## src/rtl/data_mem_lsu_pkg.sv

```systemverilog
// data_mem_lsu_pkg: data memory bounds plus the LSU size/state types and size helper.
package riscv_32i_config_pkg;
    localparam int DATA_MEM_DEPTH     = 1024;
    localparam int DATA_MEM_LAST_ADDR = 4095;
endpackage

package riscv_32i_lsu_pkg;
    typedef enum logic [1:0] {BYTE = 2'b00, HALF = 2'b01, WORD = 2'b10} mem_size_t;
    typedef enum logic [2:0] {IDLE, ACC_LO, ACC_HI, WAIT, RESP} lsu_state_t;
    function automatic logic [2:0] size_bytes(input logic [1:0] size);
        return size == 2'b00 ? 3'd1 : size == 2'b01 ? 3'd2 : 3'd4;
    endfunction
endpackage

```

## src/rtl/data_mem_lsu_if.sv

```systemverilog
// data_mem_lsu_if: core request/response and data memory port bundle; master is the core/memory side.
interface data_mem_lsu_if #(parameter int AW = $clog2(riscv_32i_config_pkg::DATA_MEM_DEPTH));
    logic          req_valid;
    logic          req_ready;
    logic          req_we;
    logic [1:0]    req_size;
    logic          req_unsigned;
    logic [31:0]   req_addr;
    logic [31:0]   req_wdata;
    logic          rsp_valid;
    logic [31:0]   rsp_rdata;
    logic          rsp_err;
    logic          mem_en;
    logic [AW-1:0] mem_addr;
    logic [3:0]    mem_we;
    logic [31:0]   mem_wdata;
    logic [31:0]   mem_rdata;
    modport master(
        output req_valid, req_we, req_size, req_unsigned, req_addr, req_wdata, mem_rdata,
        input  req_ready, rsp_valid, rsp_rdata, rsp_err, mem_en, mem_addr, mem_we, mem_wdata
    );
    modport slave(
        input  req_valid, req_we, req_size, req_unsigned, req_addr, req_wdata, mem_rdata,
        output req_ready, rsp_valid, rsp_rdata, rsp_err, mem_en, mem_addr, mem_we, mem_wdata
    );
endinterface

```

## src/rtl/data_mem_lsu_load_align.sv

```systemverilog
// lsu_load_align: extracts a byte/half/word from a two-word window and sign/zero extends it.
module lsu_load_align
    import riscv_32i_lsu_pkg::*;
(
    input  logic [63:0] i_data,
    input  logic [1:0]  i_off,
    input  mem_size_t   i_size,
    input  logic        i_unsigned,
    output logic [31:0] o_data
);
    logic [31:0] w_sh;
    logic        w_sign_b;
    logic        w_sign_h;
    assign w_sh     = 32'(i_data >> {i_off, 3'b000});
    assign w_sign_b = ~i_unsigned & w_sh[7];
    assign w_sign_h = ~i_unsigned & w_sh[15];
    assign o_data   = i_size == BYTE ? {{24{w_sign_b}}, w_sh[7:0]} :
                      i_size == HALF ? {{16{w_sign_h}}, w_sh[15:0]} : w_sh;
endmodule

```

## src/rtl/data_mem_lsu.sv

```systemverilog
// data_mem_lsu: byte/half/word load-store unit with bounds checking and word-boundary splitting.
module data_mem_lsu
    import riscv_32i_lsu_pkg::*;
#(
    parameter int DEPTH     = riscv_32i_config_pkg::DATA_MEM_DEPTH,
    parameter int LAST_ADDR = riscv_32i_config_pkg::DATA_MEM_LAST_ADDR
)(
    input logic          clk,
    input logic          rst,
    data_mem_lsu_if.slave bus
);
    localparam int AW = $clog2(DEPTH);
    lsu_state_t    r_state;
    logic [AW+1:0] r_addr;
    mem_size_t     r_size;
    logic          r_we;
    logic          r_uns;
    logic          r_split;
    logic          r_err;
    logic [31:0]   r_wdata;
    logic [31:0]   r_lo;
    logic [31:0]   r_rslt;
    logic [2:0]    w_req_n;
    logic [32:0]   w_end;
    logic          w_err;
    logic          w_split;
    logic [2:0]    w_n;
    logic [7:0]    w_mask8;
    logic [63:0]   w_wd64;
    logic [AW-1:0] w_idx;
    logic          w_lo;
    logic          w_hi;
    logic [31:0]   w_load;
    // End address is formed 33 bits wide so a request near 0xFFFFFFFF cannot wrap into range.
    assign w_req_n = size_bytes(bus.req_size);
    assign w_end   = {1'b0, bus.req_addr} + {30'b0, w_req_n} - 33'd1;
    assign w_err   = bus.req_size == 2'b11 || w_end > 33'(LAST_ADDR);
    assign w_split = {1'b0, bus.req_addr[1:0]} + w_req_n > 3'd4;
    assign w_n     = size_bytes(r_size);
    assign w_mask8 = ((8'd1 << w_n) - 8'd1) << r_addr[1:0];
    assign w_wd64  = {32'b0, r_wdata} << {r_addr[1:0], 3'b000};
    assign w_idx   = r_addr[AW+1:2];
    assign w_lo    = !rst && r_state == ACC_LO;
    assign w_hi    = !rst && r_state == ACC_HI;
    assign bus.req_ready = !rst && r_state == IDLE;
    assign bus.rsp_valid = !rst && r_state == RESP;
    assign bus.rsp_err   = bus.rsp_valid && r_err;
    assign bus.rsp_rdata = bus.rsp_valid ? r_rslt : 32'b0;
    assign bus.mem_en    = w_lo || w_hi;
    assign bus.mem_addr  = w_lo ? w_idx : w_hi ? w_idx + AW'(1) : '0;
    assign bus.mem_we    = !r_we ? 4'b0 : w_lo ? w_mask8[3:0] : w_hi ? w_mask8[7:4] : 4'b0;
    assign bus.mem_wdata = !r_we ? 32'b0 : w_lo ? w_wd64[31:0] : w_hi ? w_wd64[63:32] : 32'b0;
    lsu_load_align u_align (
        .i_data     (r_split ? {bus.mem_rdata, r_lo} : {32'b0, bus.mem_rdata}),
        .i_off      (r_addr[1:0]),
        .i_size     (r_size),
        .i_unsigned (r_uns),
        .o_data     (w_load)
    );
    always_ff @(posedge clk) begin
        if (rst) begin
            r_state <= IDLE;
            r_addr  <= '0;
            r_size  <= BYTE;
            r_we    <= 1'b0;
            r_uns   <= 1'b0;
            r_split <= 1'b0;
            r_err   <= 1'b0;
            r_wdata <= '0;
            r_lo    <= '0;
            r_rslt  <= '0;
        end else begin
            case (r_state)
                IDLE: if (bus.req_valid) begin
                    r_addr  <= bus.req_addr[AW+1:0];
                    r_size  <= w_err ? BYTE : mem_size_t'(bus.req_size);
                    r_we    <= bus.req_we;
                    r_uns   <= bus.req_unsigned;
                    r_split <= w_split;
                    r_err   <= w_err;
                    r_wdata <= bus.req_wdata;
                    r_rslt  <= '0;
                    r_state <= w_err ? RESP : ACC_LO;
                end
                ACC_LO: r_state <= r_split ? ACC_HI : r_we ? RESP : WAIT;
                ACC_HI: begin
                    r_lo    <= bus.mem_rdata;
                    r_state <= r_we ? RESP : WAIT;
                end
                WAIT: begin
                    r_rslt  <= w_load;
                    r_state <= RESP;
                end
                default: r_state <= IDLE;
            endcase
        end
    end
endmodule

```

## src/flat_wrapper.sv

```systemverilog
// flat-port wrapper written by rule: the top's interface ports become plain ports
module data_mem_lsu_flat import riscv_32i_lsu_pkg::*;
#(
    parameter int DEPTH     = riscv_32i_config_pkg::DATA_MEM_DEPTH,
    parameter int LAST_ADDR = riscv_32i_config_pkg::DATA_MEM_LAST_ADDR
)
  (clk, rst, bus_req_valid, bus_req_we, bus_req_size, bus_req_unsigned, bus_req_addr, bus_req_wdata, bus_mem_rdata, bus_req_ready, bus_rsp_valid, bus_rsp_rdata, bus_rsp_err, bus_mem_en, bus_mem_addr, bus_mem_we, bus_mem_wdata);
  data_mem_lsu_if #(.AW(10)) bus_i ();
  input logic clk;
  input logic rst;
  input wire logic [$bits(bus_i.req_valid)-1:0] bus_req_valid;
  input wire logic [$bits(bus_i.req_we)-1:0] bus_req_we;
  input wire logic [$bits(bus_i.req_size)-1:0] bus_req_size;
  input wire logic [$bits(bus_i.req_unsigned)-1:0] bus_req_unsigned;
  input wire logic [$bits(bus_i.req_addr)-1:0] bus_req_addr;
  input wire logic [$bits(bus_i.req_wdata)-1:0] bus_req_wdata;
  input wire logic [$bits(bus_i.mem_rdata)-1:0] bus_mem_rdata;
  output wire logic [$bits(bus_i.req_ready)-1:0] bus_req_ready;
  output wire logic [$bits(bus_i.rsp_valid)-1:0] bus_rsp_valid;
  output wire logic [$bits(bus_i.rsp_rdata)-1:0] bus_rsp_rdata;
  output wire logic [$bits(bus_i.rsp_err)-1:0] bus_rsp_err;
  output wire logic [$bits(bus_i.mem_en)-1:0] bus_mem_en;
  output wire logic [$bits(bus_i.mem_addr)-1:0] bus_mem_addr;
  output wire logic [$bits(bus_i.mem_we)-1:0] bus_mem_we;
  output wire logic [$bits(bus_i.mem_wdata)-1:0] bus_mem_wdata;
  assign bus_i.req_valid = bus_req_valid;
  assign bus_i.req_we = bus_req_we;
  assign bus_i.req_size = bus_req_size;
  assign bus_i.req_unsigned = bus_req_unsigned;
  assign bus_i.req_addr = bus_req_addr;
  assign bus_i.req_wdata = bus_req_wdata;
  assign bus_i.mem_rdata = bus_mem_rdata;
  assign bus_req_ready = bus_i.req_ready;
  assign bus_rsp_valid = bus_i.rsp_valid;
  assign bus_rsp_rdata = bus_i.rsp_rdata;
  assign bus_rsp_err = bus_i.rsp_err;
  assign bus_mem_en = bus_i.mem_en;
  assign bus_mem_addr = bus_i.mem_addr;
  assign bus_mem_we = bus_i.mem_we;
  assign bus_mem_wdata = bus_i.mem_wdata;
  data_mem_lsu #(.DEPTH(DEPTH), .LAST_ADDR(LAST_ADDR)) u_core (.clk(clk), .rst(rst), .bus(bus_i));
endmodule
```

## config.mk

```make
export PLATFORM = ihp-sg13g2
export DESIGN_NAME = data_mem_lsu_flat
export DESIGN_NICKNAME = d
export VERILOG_FILES = /design/src/rtl/data_mem_lsu_pkg.sv /design/src/rtl/data_mem_lsu_if.sv /design/src/rtl/data_mem_lsu_load_align.sv /design/src/rtl/data_mem_lsu.sv /design/src/flat_wrapper.sv
export SDC_FILE = /design/constraint.sdc
export NUM_CORES = 1
export LEC_CHECK = 0
export ABC_AREA = 1
export BUFFER_PORTS_ARGS = -buffer_cell sg13g2_buf_1
export CAP_MARGIN = 20
export CORE_ASPECT_RATIO = 0.5
export CORE_UTILIZATION = 52
export CTS_CLUSTER_SIZE = 8
export DETAILED_ROUTE_END_ITERATION = 8
export PLACE_DENSITY_LB_ADDON = 0.05
export SYNTH_ARGS = -nofsm -noshare
export SYNTH_HDL_FRONTEND = slang
export SYNTH_SLANG_ARGS = --single-unit
```

## constraint.sdc

```tcl
create_clock -name clk -period 1.85 [get_ports clk]
set_input_delay 0.2775 -clock clk [delete_from_list [all_inputs] [get_ports clk]]
set_output_delay 0.2775 -clock clk [all_outputs]
set_load 0.02 [all_outputs]
```

Word-level counts from Yosys, hierarchy flattened
Index checks and enable logic that the tools add are counted.
{ "classes": {"addsub": 5, "order_cmp": 2, "n_eq_ne": 8, "n_shift": 4, "n_mux": 24, "n_bitwise": 3, "n_reduce_logical": 14} }
{ "ops": {"columns": ["op", "count"], "rows": [
  ["two-way mux 32 bit", 7],
  ["two-way mux 64 bit", 1],
  ["one-hot mux 32 bit (2 select lines)", 1],
  ["left shift 32 x 5 -> 64 bit", 1],
  [">> shifter 64 x 5 -> 32 bit", 1],
  ["adder 32 x 3 -> 33 bit", 1],
  ["> comparator 33 x 12 -> 1 bit, second input constant", 1],
  ["subtractor 33 x 1 -> 33 bit, second input constant", 1],
  ["two-way mux 3 bit", 8],
  ["two-way mux 10 bit", 2],
  ["two-way mux 4 bit", 3],
  ["one-hot mux 3 bit (4 select lines)", 1],
  ["adder 10 x 1 -> 10 bit, second input constant", 1],
  ["left shift 1 x 3 -> 8 bit, first input constant", 1],
  ["left shift 8 x 2 -> 8 bit", 1],
  ["subtractor 8 x 1 -> 8 bit, second input constant", 1],
  ["equality test 3 x 2 -> 1 bit, second input constant", 2],
  ["logical AND 1 bit", 5],
  ["equality test 2 x 1 -> 1 bit, second input constant", 2],
  ["logical NOT 2 bit", 2],
  ["AND reduction 2 bit", 2],
  ["adder 2 x 3 -> 3 bit", 1],
  ["equality test 3 x 1 -> 1 bit, second input constant", 1],
  ["equality test 3 bit, second input constant", 1],
  ["10 further kinds", 12]
]} }
{ "word_totals": {"ff_bits": 117, "input_bits": 103, "out_inout_bits": 82, "word_cells": 70} }

Logic depth before layout (Yosys ltp)
Gate-level depths: netlist of run 1.
{ "depth": {"word_depth": 10, "ltp_mapped": 28, "mapped_depth_nobuf": 28} }

Hierarchy
Synthesis of run 1 repeated with hierarchy kept, for this count alone.
{ "hier_totals": {"hier_cells": 1442, "hier_area_um2": 16830.0} }
{ "modules_own_cells": {"columns": ["mod", "instances", "cells_each", "area_each_um2", "seq_area_each_um2"], "rows": [
  ["data_mem_lsu", 1, 1202, 14769.1, 5731.7],
  ["lsu_load_align", 1, 240, 2060.9, 0.0]
]} }

Worst setup path before layout of run 1
No wires, ideal clock.
{ "synth_timing": {"path_kind": "input to register", "start": "input bus_req_addr[4]", "end": "register u_core.r_size[0]", "setup_time_ps": 125, "arrival_ps": 1629, "t_required_ps": 1725, "slack_ps": 96, "path_stages": 25, "path_buffers": 1, "cell_sequence": "buf_4 -> xor2_1 -> inv_1 -> nand3_1 -> nand2_1 -> nand2_2 -> nand2_2 -> nand2_2 -> nand2_2 -> nand2_2 -> nand2_2 -> nand2_1 -> nand2_1 -> nand2_2 -> nor2_2 -> nand2_1 -> nor2_2 -> nand2_2 -> nor2_2 -> nand2_2 -> nor2_2 -> nand2_2 -> nor2_2 -> nand3_1 -> a21oi_2"} }
{ "synth_between": {"elab_chain_cells": 5} }
{ "synth_rtl": {"columns": ["element", "line", "source"], "rows": [
  ["start, declared", "flat_wrapper.sv:15", "input wire logic [$bits(bus_i.req_addr)-1:0] bus_req_addr;"],
  ["adder 32 x 3 -> 33 bit", "data_mem_lsu.sv:36", "assign w_end = {1'b0, bus.req_addr} + {30'b0, w_req_n} - 33'd1;"],
  ["subtractor 33 x 1 -> 33 bit", "data_mem_lsu.sv:36", null],
  ["> comparator 33 x 12 -> 1 bit", "data_mem_lsu.sv:37", "assign w_err = bus.req_size == 2'b11 || w_end > 33'(LAST_ADDR);"],
  ["logical OR 1 bit", "data_mem_lsu.sv:37", null],
  ["two-way mux 2 bit", "data_mem_lsu.sv:76", "r_size <= w_err ? BYTE : mem_size_t'(bus.req_size);"],
  ["end signal, assigned", "data_mem_lsu.sv:76", null],
  ["end, declared", "data_mem_lsu.sv:15", "mem_size_t r_size;"]
]} }
No other way between the ends.
A chain may end at the register's enable or synchronous reset.

Worst setup path in the final report of run 1
{ "layout_timing": {"start": "register u_core.r_addr[2]", "end": "output bus_mem_addr[9]"} }
{ "layout_between": {"elab_chain_cells": 3} }
{ "layout_rtl": {"columns": ["element", "line", "source"], "rows": [
  ["start, declared", "data_mem_lsu.sv:14", "logic [AW+1:0] r_addr;"],
  ["start signal, assigned", "data_mem_lsu.sv:75", "r_addr <= bus.req_addr[AW+1:0];"],
  ["adder 10 x 1 -> 10 bit", "data_mem_lsu.sv:50", "assign bus.mem_addr = w_lo ? w_idx : w_hi ? w_idx + AW'(1) : '0;"],
  ["two-way mux 10 bit (2 in a row)", "data_mem_lsu.sv:50", null],
  ["end, declared", "flat_wrapper.sv:23", "output wire logic [$bits(bus_i.mem_addr)-1:0] bus_mem_addr;"]
]} }
No other way between the ends.

==> results of run 1 <==
## cells in the mapped netlist (all sizes together) (19+ instances only)
master  instances  area, µm²
nor2          105        806
o21ai         222       2010
dfrbpq        117       5730
a21o           19        241
nand3          71        644
nor2b          39        361
buf            89        708
a22oi          23        250
inv           173        985
nand2         286       2250
xor2           23        334
a21oi         181       1650
## kinds of logic after synthesis
| family | Yosys count | synth area share |
|---|---|---|
| xor+xnor | 40 | 0.0353 |
| mux | 2 | 0.00221 |
| simple gates | 520 | 0.257 |
| compound gates | 446 | 0.254 |
| buf+inv | 262 | 0.103 |
| other cells | 1 | 0.000441 |
| flops | 117 | 0.348 |
## per-layer routing
layer   vias to the layer above  track usage  share of wire
Metal1                     5399            -              -
Metal2                     4645        0.309           0.55
Metal3                      344        0.172           0.40
Metal4                        4      0.00421          0.047
Metal5                        -            0        0.00072
## state kept, by name, indices dropped and copies added (netlist names)
signal	count
u_core.r_we	1
u_core.r_rslt	32
u_core.r_err	1
u_core.r_wdata	32
u_core.r_uns	1
u_core.r_state	3
u_core.r_split	1
u_core.r_size	2
u_core.r_lo	32
u_core.r_addr	12
## how the worst min path moves through the flow
stage                             startpoint            endpoint  cells past startpoint
final                      bus_mem_rdata[24]     u_core.r_lo[24]                      3
after global placement     u_core.r_rslt[17]   u_core.r_rslt[17]                      2
after global routing       bus_mem_rdata[24]     u_core.r_lo[24]                      3
after floorplan           u_core.r_wdata[24]  u_core.r_wdata[24]                      2
after CTS                  bus_mem_rdata[24]     u_core.r_lo[24]                      3
after detailed placement   u_core.r_rslt[22]   u_core.r_rslt[22]                      2
## layout make-up
type | instances | area share
Tie cell | 117 | 0.0397
Multi-Input combinational cell | 1008 | 0.429
Sequential cell | 117 | 0.268
Clock buffer | 49 | 0.0703
Clock inverter | 11 | 0.00280
Timing Repair Buffer | 365 | 0.142
Inverter | 173 | 0.0476
## per-stage QoR
step	area, µm²	hold slack, ns
5_1_grt	21400	0.0561
3_3_place_gp	19100	0.290
2_1_floorplan	17300	0.276
6_report	21400	0.0935
4_1_cts	20900	0.0569
3_5_place_dp	19100	0.295
## tightest hold or removal path: stages
cell and delay, ns:
buf_1 0.05, inv_1 0.04, a21oi_1 0.05
## power by group through the flow
stage | Sequential (µW) | Clock, µW | Combinational [µW]
global route | 3590 | 3820 | 1130
finish | 3580 | 3640 | 1010
CTS | 3580 | 3660 | 965
detailed placement | 3600 | 0 | 952
floorplan | 3580 | 0 | 660
global placement | 3600 | 0 | 931
## repair_timing
action / in CTS / in global routing
cloned: 0 / 0
endpoints found under the setup margin: 42 / 62
pin swaps: 2 / 26
setup buffers: 6 / 15
resized for setup: 51 / 83
==> metrics, run 1 <==
Syn. warnings 1; Final Skew 0.0118 ns; Slew Limit Fails 0; CTS tree built; DRT Metal2 WL 22900 µm; Sequential Power Share 0.435; commonest non-fill, non-tap cells in the layout buf_1, nand2_1, o21ai_1, a21oi_1, inv_1; status finished with violations; Tightest Pin Transition 0.356 ns; Final Hold Vio Count 0; Initial Util 0.542; Detailed Place HPWL 33700 µm; Clock power frac 0.442; Final Cycle Share 0.994; Reg2Reg Depth 11; io pins 185; diode count 0; worst path cell trace nand2_2 -> nor2_2 -> inv_2 -> nor2_2 -> inv_2 -> nor2_2 -> inv_2 -> nor2_2 -> inv_2 -> nor2_2 -> inv_2 -> nor2_2 -> inv_2 -> nor2_2 -> a21oi_2 -> a21oi_2 -> buf_8; synthesized instance count 1388; gr usage total 0.118; FF-to-FF Start u_core.r_state[1]; Root Buffer buf_8; GPL Wtd Cong 0.551; Seq/Total Area, Yosys 0.348; fmax 544 MHz; Hold Path Class input pin to flop; htree depth 5; total CTS buffers 49; Max-cap violations 0; crit path DAT 1.56 ns; Metal4 wire length 1960 µm; failing checks max-fanout violations; Netlist cell types 29; Final ANT Viol Nets 0; DRT Wirelength 41500 µm; ys flop type dfrbpq_1; Critical Path RT 1.57 ns; per-cell routed wire length 22.6 µm; Sw Pwr 1780 µW; CP max stage delay 0.19 ns; WP buf/inv 7; CP Depth 17; share of post-route cells with drive strength above 1 0.128; # hold bufs at CTS 0; Crit Path Max Fanout 3; max-fanout violation count 1; largest net degree at the start of global routing 17; clock buffer depth 3; RR Endpoint u_core.r_lo[19]; Crit path top cell by count nor2_2; CTS sink cnt 117; post-synthesis cell area 16500 µm²; DR pass1 iterations 4; Top delay family on crit path simple AND/OR/NAND/NOR gates; total power 8240 µW; initial antenna violation count 0; vias 10392; endpoints failing setup 0; placed cell count 1759; Fill cells 1581; Die Width 287 µm; Worst-Skew Late Latency 0.37 ns; WL Metal3 16600 µm; crit path time final 1.84 ns; area of the multi-input gates 9190 µm²; # DRC 0; commonest non-fill, non-tap cell in the layout buf_1; Int Pwr 6450 µW; crit path max-delay cell type dfrbpq_2; TAP cells 0; Max IR drop VDD 13700 µV; Worst Setup End Kind output pin; first-pass GRT wire length 65300 µm; worst reg2reg setup slack 0.14 ns; Avg Cell Area, Syn 11.9 µm²; Die Area 46100 µm²; synthesized flop and latch total 117; Critical Path Sink bus_mem_addr[9]; dpl ws -0.251 ns; port bufs 184; Die Ht 161 µm; power density over the cells 385 nW/µm²; switch share 0.217; FP Rows 32; via/cell ratio 5.65; RSZ-0062 raised after global routing yes; Gate power share 0.123; total core area 30400 µm²; area grow syn2layout 30.1%; Worst-path clk slew 0.02 ns; setup TNS 0 ns; total congestion overflow 0; Non-Filler Instances 1840; startpoint types flop; Final Util 0.705; static leakage 0.676 µW; WS Path Type flop to output pin; Final nets 1934; Setup WS post-layout 0.0102 ns; register area 5740 µm²; crit path from u_core.r_addr[2]; number of global-route vias before repair 10046; Max-slew headroom 0.858; initial DRC count 820
No activity file was read; power rests on OpenSTA's default activity.
==> run 2, diff against run 1 <==
--- a/config.mk
+++ b/config.mk
@@ -13,6 +13,7 @@
 export CTS_CLUSTER_SIZE = 8
 export DETAILED_ROUTE_END_ITERATION = 8
 export PLACE_DENSITY_LB_ADDON = 0.05
+export REMOVE_ABC_BUFFERS = 1
 export SYNTH_ARGS = -nofsm -noshare
 export SYNTH_HDL_FRONTEND = slang
 export SYNTH_SLANG_ARGS = --single-unit
==> run 2 against run 1 <==
  * The run ends with max-fanout violations, negative setup slack unresolved
  * Cell area fell by 0.80%
  * Global-route usage shrank 0.25 points
  * First-iteration DRC count fell by 1.7%
  * Sequential share of layout area increased by 0.19 points
  * Final cell count shrank 0.38%
  * Critical path depth did not move
  * Setup slack worse by 0.042 ns
  * Clock-buffer cell count is the same
  * Utilization fell by 0.56 points
  * Sequential power hardly changed
  * Clock skew fell by 0.0025 ns
  * Critical path type unchanged
  * Highest routed layer unchanged
==> metrics, run 2 (synthesized netlist as in run 1, its figures left out) <==
Metal4 wire length 1760 µm; Max-cap violations 0; commonest non-fill, non-tap cells in the layout buf_1, nand2_1, o21ai_1, a21oi_1, inv_1; Slew Limit Fails 0; share of post-route cells with drive strength above 1 0.126; Final Hold Vio Count 0; via/cell ratio 5.66; setup TNS -0.0344 ns; initial DRC count 806; total CTS buffers 49; CTS tree built; Worst Setup End Kind output pin; Die Width 287 µm; area of the multi-input gates 9180 µm²; endpoints failing setup 2; vias 10376; max-fanout violation count 1; io pins 185; dpl cell area 19100 µm²; htree depth 5; # DRC 0; crit path time final 1.88 ns; TAP cells 0; FP Rows 32; gr usage total 0.115; number of global-route vias before repair 10046; Max IR drop VDD 9410 µV; Detailed Place HPWL 32500 µm; initial antenna violation count 0; largest net degree at the start of global routing 17; per-cell routed wire length 22.5 µm; # hold bufs at CTS 0; fmax 531 MHz; first-pass GRT wire length 64000 µm; Final Cycle Share 1.02; Die Ht 161 µm; placed cell count 1750; status finished with violations; area grow syn2layout 29.1%; Hold WS 0.0958 ns; biggest regs u_core.r_lo x32, u_core.r_rslt x32, u_core.r_wdata x32; dpl ws -0.237 ns; Final nets 1927; Tightest Pin Transition 0.314 ns; Setup WS post-layout -0.0321 ns; Non-Filler Instances 1833; Fill cells 1643; DRT Wirelength 41300 µm; cell area after layout 21200 µm²; register area 5740 µm²; power density over the cells 387 nW/µm²; Initial Util 0.542; startpoint types flop; Worst-path clk slew 0.02 ns; Final ANT Viol Nets 0; static leakage 0.670 µW; Max-slew headroom 0.875; Critical Path RT 1.57 ns; WL Metal3 16500 µm; clock buffer depth 3; failing checks max-fanout violations, negative setup slack; Crit Path Max Fanout 3; Final Skew 0.00937 ns; DRT Metal2 WL 22900 µm; port bufs 184; commonest non-fill, non-tap cell in the layout buf_1; CTS sink cnt 117; total core area 30400 µm²; Hold Path Class input pin to flop; Die Area 46100 µm²; Worst-Skew Late Latency 0.37 ns; Root Buffer buf_8; RSZ-0062 raised after global routing yes; GPL Wtd Cong 0.525; total congestion overflow 0; DR pass1 iterations 5; crit path DAT 1.60 ns; WS Path Type flop to output pin; diode count 0
## run 2: changes by cell type in the layout (fill, tap and decap cells not counted), moves of 4 or more
cell,before,now
buf_8,51,43
buf_1,307,300
inv_2,14,19
buf_2,35,39
buf_4,5,9
## run 2: what timing repair did
| item | CTS | global route |
|---|---|---|
| endpoints found under the hold margin | 0 | 0 |
| resized for setup | 48 | 75 |
| setup buffers | 3 | 20 |
| endpoints found under the setup margin | 46 | 52 |
| pin swaps | 3 | 22 |
## run 2: path summary, 6_finish.rpt
kind | cells after the start | from | end | slack (ns)
worst min register to register | 2 | u_core.r_rslt[1] | u_core.r_rslt[1] | 0.30
worst min-delay path | 3 | bus_mem_rdata[25] | u_core.r_lo[25] | 0.1
worst max-delay path | 17 | u_core.r_addr[2] | bus_mem_addr[9] | -0.03
worst max register to register | 13 | u_core.r_split | u_core.r_rslt[22] | 0.14
## run 2: where the power goes
part           internal, µW  switching, µW  total [µW]
logic                   326            664         991
registers              3540           43.0        3580
clock network          2580           1070        3650
total                  6440           1780        8220
## run 2: metal layers
metal,vias to the layer above,global-route usage,part of all wire
Metal1,5368,-,-
Metal2,4663,0.300,0.56
Metal3,334,0.172,0.40
Metal4,11,0.00234,0.043
Metal5,-,0,0.0012
## run 2: final cells by class
class | count | area share
timing repair buffer | 358 | 0.136
clock buffer | 49 | 0.0708
clock inverter | 11 | 0.00282
tie | 117 | 0.0400
inverter | 173 | 0.0476
sequential | 117 | 0.270
multi-input combinational | 1008 | 0.432
## run 2: critical path, stage by stage, from the launching register on
cell and delay (ns):
dfrbpq_2 0.19, nand2_2 0.06, nor2_2 0.08, inv_2 0.04
nor2_2 0.06, inv_2 0.04, nor2_2 0.05, inv_2 0.05
nor2_2 0.06, inv_2 0.04, nor2_2 0.05, inv_2 0.04
nor2_2 0.08, inv_1 0.06, nor2_2 0.08, a21oi_2 0.07
a21oi_2 0.09, buf_8 0.10
## run 2: through the flow
| stage | power, µW | utilization |
|---|---|---|
| 2_1_floorplan | 4200 | - |
| 3_3_place_gp | 4520 | 0.628 |
| 3_5_place_dp | 4540 | 0.628 |
| 4_1_cts | 8190 | 0.684 |
| 5_1_grt | 8500 | 0.699 |
| 6_report | 8220 | 0.699 |
==> run 3, diff against run 2 <==
--- a/config.mk
+++ b/config.mk
@@ -13,6 +13,7 @@
 export CTS_CLUSTER_SIZE = 8
 export DETAILED_ROUTE_END_ITERATION = 8
 export PLACE_DENSITY_LB_ADDON = 0.05
+export RECOVER_POWER = 100
 export REMOVE_ABC_BUFFERS = 1
 export SYNTH_ARGS = -nofsm -noshare
 export SYNTH_HDL_FRONTEND = slang
==> run 3 against run 2 <==
  * The run still ends with max-fanout violations, negative setup slack unresolved
  * Maximum frequency about the same
  * Sequential cell count unchanged
  * Wire length is essentially flat
  * Sequential share of layout area is 0.093 points higher
  * Combinational power down 0.9%
  * Utilization is 0.26 points lower
  * Clock skew grew 0.0010 ns
  * Largest cell class unchanged
  * Highest routed layer unchanged
==> metrics, run 3 (synthesized netlist as in run 1, its figures left out) <==
status finished with violations; failing checks max-fanout violations, negative setup slack; Final nets 1927; fmax 531 MHz; Die Width 287 µm; Top delay family on crit path simple AND/OR/NAND/NOR gates; share of post-route cells with drive strength above 1 0.119; WS Path Type flop to output pin; Crit Path Max Fanout 3; CP max stage delay 0.19 ns; total power 8210 µW; number of global-route vias before repair 10046; endpoints failing setup 3; Sequential Power Share 0.436; total CTS buffers 49; FP Rows 32; diode count 0; Setup WS post-layout -0.0325 ns; total congestion overflow 0; clock buffer depth 3; Final ANT Viol Nets 0; Crit path top cell by count nor2_2; initial antenna violation count 0; Max-slew headroom 0.860; largest net degree at the start of global routing 17; io pins 185; crit path from u_core.r_addr[2]; via/cell ratio 5.69; WP buf/inv 7; Tightest Pin Transition 0.351 ns; hold endpoint u_core.r_lo[25]; Hold Path Depth 3; CTS sink cnt 117; power density over the cells 388 nW/µm²; Root Buffer buf_8; # hold bufs at CTS 0; startpoint types flop; area grow syn2layout 28.6%; commonest non-fill, non-tap cells in the layout buf_1, nand2_1, o21ai_1, a21oi_1, inv_1; vias 10427; Worst Setup End Kind output pin; Gate power share 0.120; port bufs 184; max-fanout violation count 1; Die Area 46100 µm²; Final Skew 0.0104 ns; total core area 30400 µm²; Sw Pwr 1780 µW; Worst-Skew Late Latency 0.37 ns; Reg2Reg Depth 13; Hold Path Class input pin to flop; TAP cells 0; worst path cell trace nand2_2 -> nor2_2 -> inv_2 -> nor2_2 -> inv_2 -> nor2_2 -> inv_2 -> nor2_2 -> inv_2 -> nor2_2 -> inv_2 -> nor2_2 -> inv_1 -> nor2_2 -> a21oi_2 -> a21oi_2 -> buf_8; CTS tree built; per-cell routed wire length 22.5 µm; gr usage total 0.115; DRT Wirelength 41200 µm; commonest non-fill, non-tap cell in the layout buf_1; initial DRC count 866; Detailed Place HPWL 32500 µm; Int Pwr 6430 µW; static leakage 0.671 µW; FF-to-FF Start u_core.r_split; Critical Path RT 1.57 ns; Final Hold Vio Count 0; Die Ht 161 µm; htree depth 5; RR Endpoint u_core.r_rslt[22]; Max IR drop VDD 10500 µV; crit path time final 1.88 ns; crit path max-delay cell type dfrbpq_2; worst reg2reg setup slack 0.09 ns; Final Cycle Share 1.02; RSZ-0062 raised after global routing yes; GPL Wtd Cong 0.525; first-pass GRT wire length 64000 µm; Final Util 0.697; Worst-path clk slew 0.02 ns; Slew Limit Fails 0; HP Start bus_mem_rdata[25]; crit path DAT 1.60 ns; switch share 0.217; DR pass1 iterations 4; # DRC 0; Max-cap violations 0; Fill cells 1655; biggest regs u_core.r_lo x32, u_core.r_rslt x32, u_core.r_wdata x32; Initial Util 0.542; Clock power frac 0.445
[run 3: metal layers]
layer | global-route usage | wire length (µm) | vias up
Metal4 | 0.00234 | 2070 | 7
Metal1 | - | - | 5367
Metal5 | 0 | 33 | -
Metal2 | 0.300 | 22600 | 4669
Metal3 | 0.172 | 16500 | 384
[run 3: per-stage QoR]
stage | setup TNS, ns | setup slack, ns | cell area [µm²] | hold slack (ns) | std cells
after floorplan | -158.84 | -2.21 | 16600 | 0.274 | 1415
after global placement | -0.748 | -0.158 | 19100 | 0.291 | 1750
after detailed placement | -1.09 | -0.237 | 19100 | 0.291 | 1750
after CTS | -0.00862 | -0.00862 | 20800 | 0.0559 | 1813
after global routing | -3.43 | -0.177 | 21200 | 0.0670 | 1833
final | -0.0369 | -0.0325 | 21200 | 0.0958 | 1833
[run 3: how the worst max path moves through the flow]
stage / endpoint / slack [ns] / depth (start not counted)
3_5_place_dp: u_core.r_size[1] / -0.24 / 24
3_3_place_gp: u_core.r_size[0] / -0.16 / 27
6_report: bus_mem_addr[9] / -0.03 / 17
5_1_grt: bus_mem_addr[9] / -0.18 / 17
2_1_floorplan: bus_mem_wdata[17] / -2.21 / 8
4_1_cts: bus_mem_addr[9] / -0.009 / 16
[run 3: layout make-up]
class	instances	area [µm²]	area share
multi-input combinational	1008	9150	0.433
sequential	117	5740	0.271
timing repair buffer	358	2840	0.134
clock buffer	49	1500	0.0711
inverter	173	1010	0.0478
tie	117	849	0.0401
clock inverter	11	59.9	0.00283
[run 3: worst register-to-register path, stage by stage (launching register included)]
cell and delay [ns]:
dfrbpq_1 0.27, buf_1 0.15, o21ai_1 0.12, nor2_1 0.06
a21oi_1 0.07, nand2_1 0.06, o21ai_1 0.08, nand3_1 0.19
nand2_1 0.09, nand2_1 0.15, buf_1 0.17, nand2_1 0.06
o21ai_1 0.08, a21oi_1 0.09
[run 3: repair_timing]
action,CTS,global route
gates cloned,0,0
resized for setup,48,75
pin swaps,3,22
setup endpoints to repair,46,52
setup buffers,3,20
hold endpoints to repair,0,0
[run 3: power groups by stage]
| stage | clock network, µW | logic, µW | registers (µW) |
|---|---|---|---|
| after floorplan | 0 | 576 | 3620 |
| after global placement | 0 | 919 | 3600 |
| after detailed placement | 0 | 940 | 3600 |
| after CTS | 3660 | 952 | 3580 |
| after global routing | 3820 | 1090 | 3580 |
| final | 3650 | 982 | 3580 |
